### config.mk
export PLATFORM = asap7
export DESIGN_NAME = mesi_snoop_bus
export DESIGN_NICKNAME = d
export VERILOG_FILES = /design/src/rtl/mesi_snoop_bus.sv
export SDC_FILE = /design/constraint.sdc
export NUM_CORES = 1
export LEC_CHECK = 0
export BUFFER_PORTS_ARGS = -buffer_cell BUFx2_ASAP7_75t_R
export CORE_ASPECT_RATIO = 2
export CORE_MARGIN = 1.5
export CORE_UTILIZATION = 51
export CORNER = TC
export CTS_CLUSTER_DIAMETER = 10
export CTS_CLUSTER_SIZE = 8
export DETAILED_ROUTE_END_ITERATION = 10
export GPL_TIMING_DRIVEN = 0
export PLACE_DENSITY_LB_ADDON = 0.05
export SLEW_MARGIN = 15
export SYNTH_ARGS = -nofsm -noshare
export SYNTH_HDL_FRONTEND = slang
export SYNTH_SLANG_ARGS = --single-unit
### constraint.sdc
# times in ps, capacitances in fF
create_clock -name clk -period 300 [get_ports clk]
set_input_delay 45 -clock clk [delete_from_list [all_inputs] [get_ports clk]]
set_output_delay 45 -clock clk [all_outputs]
set_load 3 [all_outputs]
### src/rtl/mesi_snoop_bus.sv
`default_nettype none
// ============================================================================
// Module      : mesi_snoop_bus
// Description : Shared snooping-bus controller for MESI caches.
//               Round-robin arbitration of read/write miss requests from
//               N_CACHES caches, a single-cycle BR/BW snoop broadcast to all
//               non-owner caches, a MEM_LAT-cycle memory phase and a
//               one-cycle response carrying done and the S (shared) flag.
//               Sequence per transaction: IDLE -> SNOOP -> MEM -> RESP.
// Revision    : 1.0 - initial release
// ----------------------------------------------------------------------------
// Parameters:
//   N_CACHES  number of caches on the bus (>=2)
//   MEM_LAT   memory access cycles per transaction (>=1)
// Ports:
//   clk      in   1         rising-edge clock
//   reset    in   1         asynchronous, active-low reset
//   req_rd   in   N_CACHES  read-miss request per cache, held until done
//   req_wr   in   N_CACHES  write-miss/upgrade request per cache, held until done
//   grant    out  N_CACHES  one-hot owner of the current transaction
//   done     out  N_CACHES  one-cycle completion pulse to the owner
//   shared   out  1         valid with done: another cache holds the line
//   snp_br   out  N_CACHES  bus-read snoop to every non-owner cache
//   snp_bw   out  N_CACHES  bus-write snoop to every non-owner cache
//   snp_hit  in   N_CACHES  combinational snoop response (cache holds line)
//   busy     out  1         high whenever the bus is not idle
// Optional build macro:
//   MESI_BUS_STATS_EN  adds rd_cnt[15:0] / wr_cnt[15:0], saturating counts
//                      of completed read and write transactions.
// ============================================================================
module mesi_snoop_bus #(
  parameter int N_CACHES = 4,
  parameter int MEM_LAT  = 3
) (
  input  logic                clk,
  input  logic                reset,
  input  logic [N_CACHES-1:0] req_rd,
  input  logic [N_CACHES-1:0] req_wr,
  output logic [N_CACHES-1:0] grant,
  output logic [N_CACHES-1:0] done,
  output logic                shared,
  output logic [N_CACHES-1:0] snp_br,
  output logic [N_CACHES-1:0] snp_bw,
  input  logic [N_CACHES-1:0] snp_hit,
  output logic                busy
`ifdef MESI_BUS_STATS_EN
  ,
  output logic [15:0]         rd_cnt,
  output logic [15:0]         wr_cnt
`endif
);

  localparam int OW = (N_CACHES > 1) ? $clog2(N_CACHES) : 1;
  localparam int CW = (MEM_LAT > 0) ? $clog2(MEM_LAT + 1) : 1;

  typedef enum logic [1:0] {
    ST_IDLE  = 2'd0,
    ST_SNOOP = 2'd1,
    ST_MEM   = 2'd2,
    ST_RESP  = 2'd3
  } state_t;

  state_t               state;
  logic [OW-1:0]        rr_ptr;
  logic [OW-1:0]        owner;
  logic                 op_wr;
  logic                 hit_q;
  logic [CW-1:0]        cnt;

  logic [N_CACHES-1:0]  req_any;
  logic [N_CACHES-1:0]  owner_oh;
  logic                 hit_w;
  logic                 pick_valid;
  logic [OW-1:0]        pick_idx;
  logic [OW:0]          cand_sum;
  logic [OW-1:0]        cand_idx;

  function automatic logic [N_CACHES-1:0] onehot(input logic [OW-1:0] idx);
    logic [N_CACHES-1:0] v;
    v      = '0;
    v[idx] = 1'b1;
    return v;
  endfunction

  assign req_any  = req_rd | req_wr;
  assign owner_oh = onehot(owner);

  // The owner may legitimately report a hit for its own line (e.g. an
  // upgrade from S); only other caches decide the shared indication.
  assign hit_w = |(snp_hit & ~owner_oh);

  // Round-robin pick: scan from rr_ptr upward, wrapping modulo N_CACHES.
  // cand_sum is one bit wider so rr_ptr+i never overflows before the wrap.
  always_comb begin
    pick_valid = 1'b0;
    pick_idx   = '0;
    cand_sum   = '0;
    cand_idx   = '0;
    for (int i = 0; i < N_CACHES; i++) begin
      cand_sum = {1'b0, rr_ptr} + (OW+1)'(i);
      if (cand_sum >= (OW+1)'(N_CACHES)) begin
        cand_sum = cand_sum - (OW+1)'(N_CACHES);
      end
      cand_idx = cand_sum[OW-1:0];
      if (!pick_valid && req_any[cand_idx]) begin
        pick_valid = 1'b1;
        pick_idx   = cand_idx;
      end
    end
  end

  // Bus FSM with registered outputs: each output is set on the edge that
  // enters the state in which it must be visible.
  always_ff @(posedge clk or negedge reset) begin
    if (!reset) begin
      state  <= ST_IDLE;
      rr_ptr <= '0;
      owner  <= '0;
      op_wr  <= 1'b0;
      hit_q  <= 1'b0;
      cnt    <= '0;
      grant  <= '0;
      done   <= '0;
      shared <= 1'b0;
      snp_br <= '0;
      snp_bw <= '0;
      busy   <= 1'b0;
    end else begin
      case (state)
        ST_IDLE: begin
          if (pick_valid) begin
            owner <= pick_idx;
            // A cache raising both request lines is treated as a writer.
            op_wr <= req_wr[pick_idx];
            grant <= onehot(pick_idx);
            busy  <= 1'b1;
            if (req_wr[pick_idx]) begin
              snp_bw <= ~onehot(pick_idx);
            end else begin
              snp_br <= ~onehot(pick_idx);
            end
            state <= ST_SNOOP;
          end
        end

        ST_SNOOP: begin
          hit_q  <= hit_w;
          snp_br <= '0;
          snp_bw <= '0;
          cnt    <= CW'(MEM_LAT - 1);
          state  <= ST_MEM;
        end

        ST_MEM: begin
          if (cnt == '0) begin
            done   <= owner_oh;
            shared <= hit_q & ~op_wr;
            state  <= ST_RESP;
          end else begin
            cnt <= cnt - 1'b1;
          end
        end

        ST_RESP: begin
          done   <= '0;
          shared <= 1'b0;
          grant  <= '0;
          busy   <= 1'b0;
          rr_ptr <= (owner == OW'(N_CACHES - 1)) ? '0 : owner + 1'b1;
          state  <= ST_IDLE;
        end

        default: begin
          state <= ST_IDLE;
        end
      endcase
    end
  end

`ifdef MESI_BUS_STATS_EN
  // Completed-transaction counters; they advance on the RESP cycle and
  // hold at all-ones rather than wrapping.
  always_ff @(posedge clk or negedge reset) begin
    if (!reset) begin
      rd_cnt <= '0;
      wr_cnt <= '0;
    end else if (state == ST_RESP) begin
      if (op_wr) begin
        if (wr_cnt != 16'hFFFF) begin
          wr_cnt <= wr_cnt + 16'd1;
        end
      end else begin
        if (rd_cnt != 16'hFFFF) begin
          rd_cnt <= rd_cnt + 16'd1;
        end
      end
    end
  end
`endif

endmodule
`default_nettype wire

==> results.yml, run 1 <==
timing:
  finalSetupViolCount: 9
  period_minus_slack_ps: 318
  rsz0062_at_grt: "true"
  clock_skew_ps: 5.49
  slew_violations: 0
  period_share_pct: 106
  fmax_mhz: 3150
  worst_slack_ps: -17.7
  max_slew_margin_pct: 63.3
  worstMarginPinSlew_ps: 117
  fin_tns_setup_ps: -137
  hold_violations: 0
  hold_ws_ps: 3.49
place:
  gp_congestion: 0.539
  dpl_cell_area_um2: 29.5
  dp_cells: 299
  dp_hpwl_um: 405
  dp_slack_ps: -20.1
  portBuffers: 31
route:
  first_pass_iters: 4
  wl_per_cell_um: 1.58
  num_vias: 1778
  drtIter0Drc: 71
  detail-route-antenna-nets: 0
  drt-vias-per-instance: 5.81
  routed_wl_um: 482
  remaining_drc_errors: 0
pwr:
  p_seq_share_pct: 30.5
  powerDensity_mw_per_mm2: 22800
  leakage_nw: 18.4
  p_sw_uw: 294
  peakVddDrop_v: 0.00821
  combPwrFrac_pct: 63.0
  sw_frac_of_total_pct: 42.7
  clkPwrFrac_pct: 6.5
  p_int_uw: 395
  power_uw: 689
global_route:
  grt_use_total_pct: 6.19
  gr-total-overflow: 0
  grt_pass1_vias: 1711
  grt_pass1_wl_um: 803
  grt_max_degree: 29
clock_network:
  numClockSinks: 28
  root_buffer: "BUFx2"
  insertion_delay_ps: 53
  cts_tree: "built"
  cts_htree_levels: 1
  cts_buffer_depth: 2
  cts_hold_buf: 0
  cts_made_buffers: 3
  path_clk_slew_ps: 47
synthesis:
  syn_area_um2: 24.0
  syn_inst: 171
  yosys_warnings: 1
  synth_cell_types: 32
  ys_seq_elements: 28
  ys_top_cells_by_area: "DFFASRHQNx1, INVx1, AND2x2"
  synthArstFlopShare_pct: 100
  synth_top_flop_cell: "DFFASRHQNx1"
  yosysSeqAreaShare_pct: 44.2
  synth_common_cells: "INVx1, DFFASRHQNx1, AND2x2"
  synth.avg_cell_area_um2: 0.140
  synth_top_area_cell: "DFFASRHQNx1"
  synth.most_common_cell: "INVx1"
  netlist.area_leader.share_pct: 44.2
finish:
  final_nets: 251
  fill_cells: 253
  area_delta_synth_final_pct: 25.6
  final_util_pct: 66.4
  instances_no_fill: 306
  final_cell_area_um2: 30.2
  drive_above_1_share_pct: 36.9
  diodes: 0
floorplanning:
  dieArea_um2: 99.8
  start_util_pct: 52.9
  placementRows: 35
  die_w_um: 7.85
  die_y_um: 12.7
  io_pins: 32
  core_um2: 45.4
worst_setup_path:
  critPathArrivalTime_ps: 355
  r2r-end: "snp_bw[1]"
  path_max_fanout: 6
  r2r_slack_ps: -18
  critPathRequiredTime_ps: 337
  r2r-start: "rr_ptr[0]"
  rr_worst_depth: 7
  critPathLaunchType: "register"
  criticalPathCategory: "reg2reg"
  end_kind: "register"
min_path:
  hold_class: "in2async"
status:
  violations: "negative setup slack"
  status: "complete, but fails checks"
run:
  cap_violations: 0
-- cell usage in the layout (no fill, tap or decap), drive strengths merged --
cell / n
AOI22: 3
OR2: 8
XOR2: 1
AND3: 2
OA31: 1
AO32: 9
OR4: 1
OA21: 10
OR3: 4
NOR3: 1
AOI21: 1
AOI221: 1
AND4: 2
OA211: 4
AND2: 13
TIEHI: 28
OAI21: 5
INV: 33
NOR2: 5
AO21: 12
OA22: 1
NAND2: 8
AND5: 4
AO221: 9
BUF: 41
DFFASRHQN: 28
NAND3: 1
-- worst max-delay path by stage --
stage          cells after the start       from        end
6_report                           7  rr_ptr[0]  snp_bw[1]
5_1_grt                            7  rr_ptr[0]  snp_bw[0]
4_1_cts                            7  rr_ptr[0]  snp_bw[1]
3_5_place_dp                       7  rr_ptr[0]  snp_bw[0]
3_3_place_gp                       7  rr_ptr[0]  snp_bw[2]
2_1_floorplan                      7  rr_ptr[0]  snp_bw[0]
-- critical path, cell delays in order (launching register included) --
cell,delay [ps]
DFFASRHQNx1,85
OAI21x1,20
OA31x2,37
OR2x2,32
AO21x1,28
AO221x2,45
NAND2x2,22
AO221x2,32
-- what timing repair did --
action,CTS,global route
gates resized for setup,1,0
pin swaps,11,0
setup buffers,3,0
endpoints found under the setup margin,8,9
-- power groups by stage --
stage / clock network (mW) / registers, mW / logic (mW)
after floorplan: 0 / 0.209 / 0.343
after global placement: 0 / 0.214 / 0.411
after detailed placement: 0 / 0.215 / 0.418
after CTS: 0.0458 / 0.211 / 0.436
after global routing: 0.0485 / 0.214 / 0.457
final: 0.0448 / 0.210 / 0.434
-- registers in the layout, summed over array words and instances (netlist names), 2 cells and up --
register / cells
rr_ptr: 2
grant: 4
cnt: 2
state: 2
snp_br: 4
done: 4
owner: 2
snp_bw: 4
-- metal layers --
| metal | wire length [µm] | global-route usage (%) |
|---|---|---|
| M2 | 140 | 11.1 |
| M4 | 37 | 1.53 |
| M3 | 280 | 14.5 |
| M7 | 0 | 0 |
| M5 | 23 | 2.53 |
| M6 | 0 | 0 |
-- kinds of logic after synthesis --
logic type                after synthesis  synth area share (%)
xor gates and xnor gates                1                 0.668
and+or+nand+nor                        49                  19.8
AOI/OAI and AO/OA                      56                  27.8
other                                   1                 0.182
buffers and inverters                  36                  7.35
DFF                                    28                  44.2
-- layout make-up --
cell class / instances / area, µm² / share of cell area, %
Multi-Input combinational cell: 106 / 11.6 / 38.6
Sequential cell: 28 / 10.6 / 35.2
Inverter: 32 / 1.40 / 4.64
Tap cell: 70 / 2.04 / 6.77
Buffer: 4 / 0.365 / 1.21
Tie cell: 28 / 1.22 / 4.06
Clock inverter: 1 / 0.0729 / 0.242
Timing Repair Buffer: 34 / 2.58 / 8.55
Clock buffer: 3 / 0.219 / 0.725
Note: power is estimated with default switching activity, not from simulation.
==> inputs of run 2 (changes only) <==
- BUFFER_PORTS_ARGS: -buffer_cell BUFx2_ASAP7_75t_R -> default
- CORE_UTILIZATION: 51 -> 55
- DONT_BUFFER_PORTS: default -> 1
- SLEW_MARGIN: 15 -> 20
==> run 2 against run 1 <==
Net effect:
- the run still ends with negative setup slack unresolved
- utilization shrank 0.86 points
- largest power group unchanged
- highest routed layer unchanged
- critical endpoint unchanged
- global-route usage is essentially flat
- setup slack gained 5.5 ps
- routed wire length shrank 1.7%
- clock power shrank 1%
==> results.yml, run 2 (synthesis results as in run 1) <==
status:
  status: "complete, but fails checks"
  violations: "negative setup slack"
worst_setup_path:
  criticalPathCategory: "reg2reg"
  path_max_fanout: 6
  critPathArrivalTime_ps: 348
  critPathRequiredTime_ps: 336
  end_kind: "register"
  critPathLaunchType: "register"
clock_network:
  path_clk_slew_ps: 47
  cts_htree_levels: 1
  root_buffer: "BUFx2"
  insertion_delay_ps: 53
  numClockSinks: 28
  cts_made_buffers: 3
  cts_tree: "built"
  cts_buffer_depth: 2
global_route:
  grt_pass1_vias: 1675
  use_m2_pct: 10.1
  grt_use_total_pct: 6.21
  grt_max_degree: 29
  grt_pass1_wl_um: 766
  grt_use_m4_pct: 1.88
  grt_busiest_layer: "M3"
  gr-total-overflow: 0
  m3_usage_pct: 15.3
floorplanning:
  io_pins: 32
  die_w_um: 7.67
  dieArea_um2: 94.7
  die_y_um: 12.3
  start_util_pct: 56.3
  core_um2: 42.6
  placementRows: 34
timing:
  period_minus_slack_ps: 312
  rsz0062_at_grt: "true"
  worst_slack_ps: -12.2
  period_share_pct: 104
  finalSetupViolCount: 9
  fmax_mhz: 3200
  slew_violations: 0
  clock_skew_ps: 6.37
  hold_violations: 0
  max_slew_margin_pct: 63.0
  fin_tns_setup_ps: -96.7
  worstMarginPinSlew_ps: 118
pwr:
  powerDensity_mw_per_mm2: 23500
  leakage_nw: 16.0
  peakVddDrop_v: 0.00854
route:
  remaining_drc_errors: 0
  drtIter0Drc: 67
  dr_wl_m3_um: 278
  drt-vias-per-instance: 6.08
  routed-wl-m4_um: 37
  first_pass_iters: 4
  wl_m2_um: 134
  wl_per_cell_um: 1.72
  routed_wl_um: 474
  num_vias: 1673
  detail-route-antenna-nets: 0
finish:
  seqCellArea_um2: 10.6
  fill_cells: 241
  area_delta_synth_final_pct: 16.4
  layout_commonest_cell: "INVx1"
  drive_above_1_share_pct: 28.0
  final_cell_mix: "INVx1, DFFASRHQNx1, TIEHIx1"
  diodes: 0
  multi_input_area_um2: 11.6
  final_nets: 222
  final_util_pct: 65.6
place:
  dp_hpwl_um: 392
  portBuffers: 0
  gp_congestion: 0.559
min_path:
  hold_class: "in2async"
run:
  cap_violations: 0
[run 2: changes by cell type in the layout (fill, tap and decap cells not counted), sizes merged]
| cell | delta |
|---|---|
| BUF | -29 |
[run 2: timing repair]
action / 4_1_cts / 5_1_grt
hold buffers: 1 / 0
setup buffers: 2 / 2
setup endpoints to repair: 9 / 8
pin swaps: 10 / 9
gates resized for setup: 1 / 0
endpoints found under the hold margin: 28 / 0
[run 2: layout make-up]
class	count	area share, %
multi-input combinational	106	41.7
sequential	28	38.0
tap	68	7.09
inverter	32	5.01
tie	28	4.38
timing repair buffer	5	1.51
buffer	4	1.30
clock buffer	3	0.782
clock inverter	1	0.261
[run 2: path summary, 6_finish.rpt]
check | to | slack [ps] | startpoint | depth (start not counted)
min reg2reg | hit_q | 57 | hit_q | 1
max in group asynchronous | state[1] | 267 | reset | 1
min | snp_bw[2] | 4 | reset | 1
min in group clk | hit_q | 6 | snp_hit[3] | 3
max reg2reg | snp_bw[1] | -12 | rr_ptr[0] | 7
max | snp_bw[1] | -12 | rr_ptr[0] | 7
[run 2: power by group]
group          switching [mW]  total [mW]  internal, mW  leakage, nW
sequential             0.0335       0.209         0.176         4.71
clock                  0.0323      0.0442        0.0119        0.281
combinational           0.221       0.402         0.181         11.0
[run 2: critical path, stage by stage, from the launching register on]
cell and delay [ps]:
DFFASRHQNx1 74, BUFx3 27, OA31x2 33, OR2x2 28, AO21x1 25, AO221x2 40
AND5x1 44, AO221x2 23
[run 2: metal layers]
metal  vias up  share of wire (%)
M1         648                  -
M2         920                 28
M3          83                 59
M4          22                7.8
M5           0                4.9
M6           0                  0
M7           -                  0
[run 2: per-stage QoR]
| stage | total power, mW | std cells | hold WS [ps] | setup WS, ps | area (µm²) |
|---|---|---|---|---|---|
| after floorplan | 0.553 | 198 | 23.8 | -0.839 | 25.2 |
| after global placement | 0.589 | 266 | 24.4 | -17.5 | 27.2 |
| after detailed placement | 0.597 | 266 | 24.5 | -25.0 | 27.2 |
| after CTS | 0.651 | 273 | 2.90 | -14.3 | 27.8 |
| after global routing | 0.682 | 275 | 2.51 | -20.3 | 27.9 |
| final | 0.656 | 275 | 3.66 | -12.2 | 27.9 |
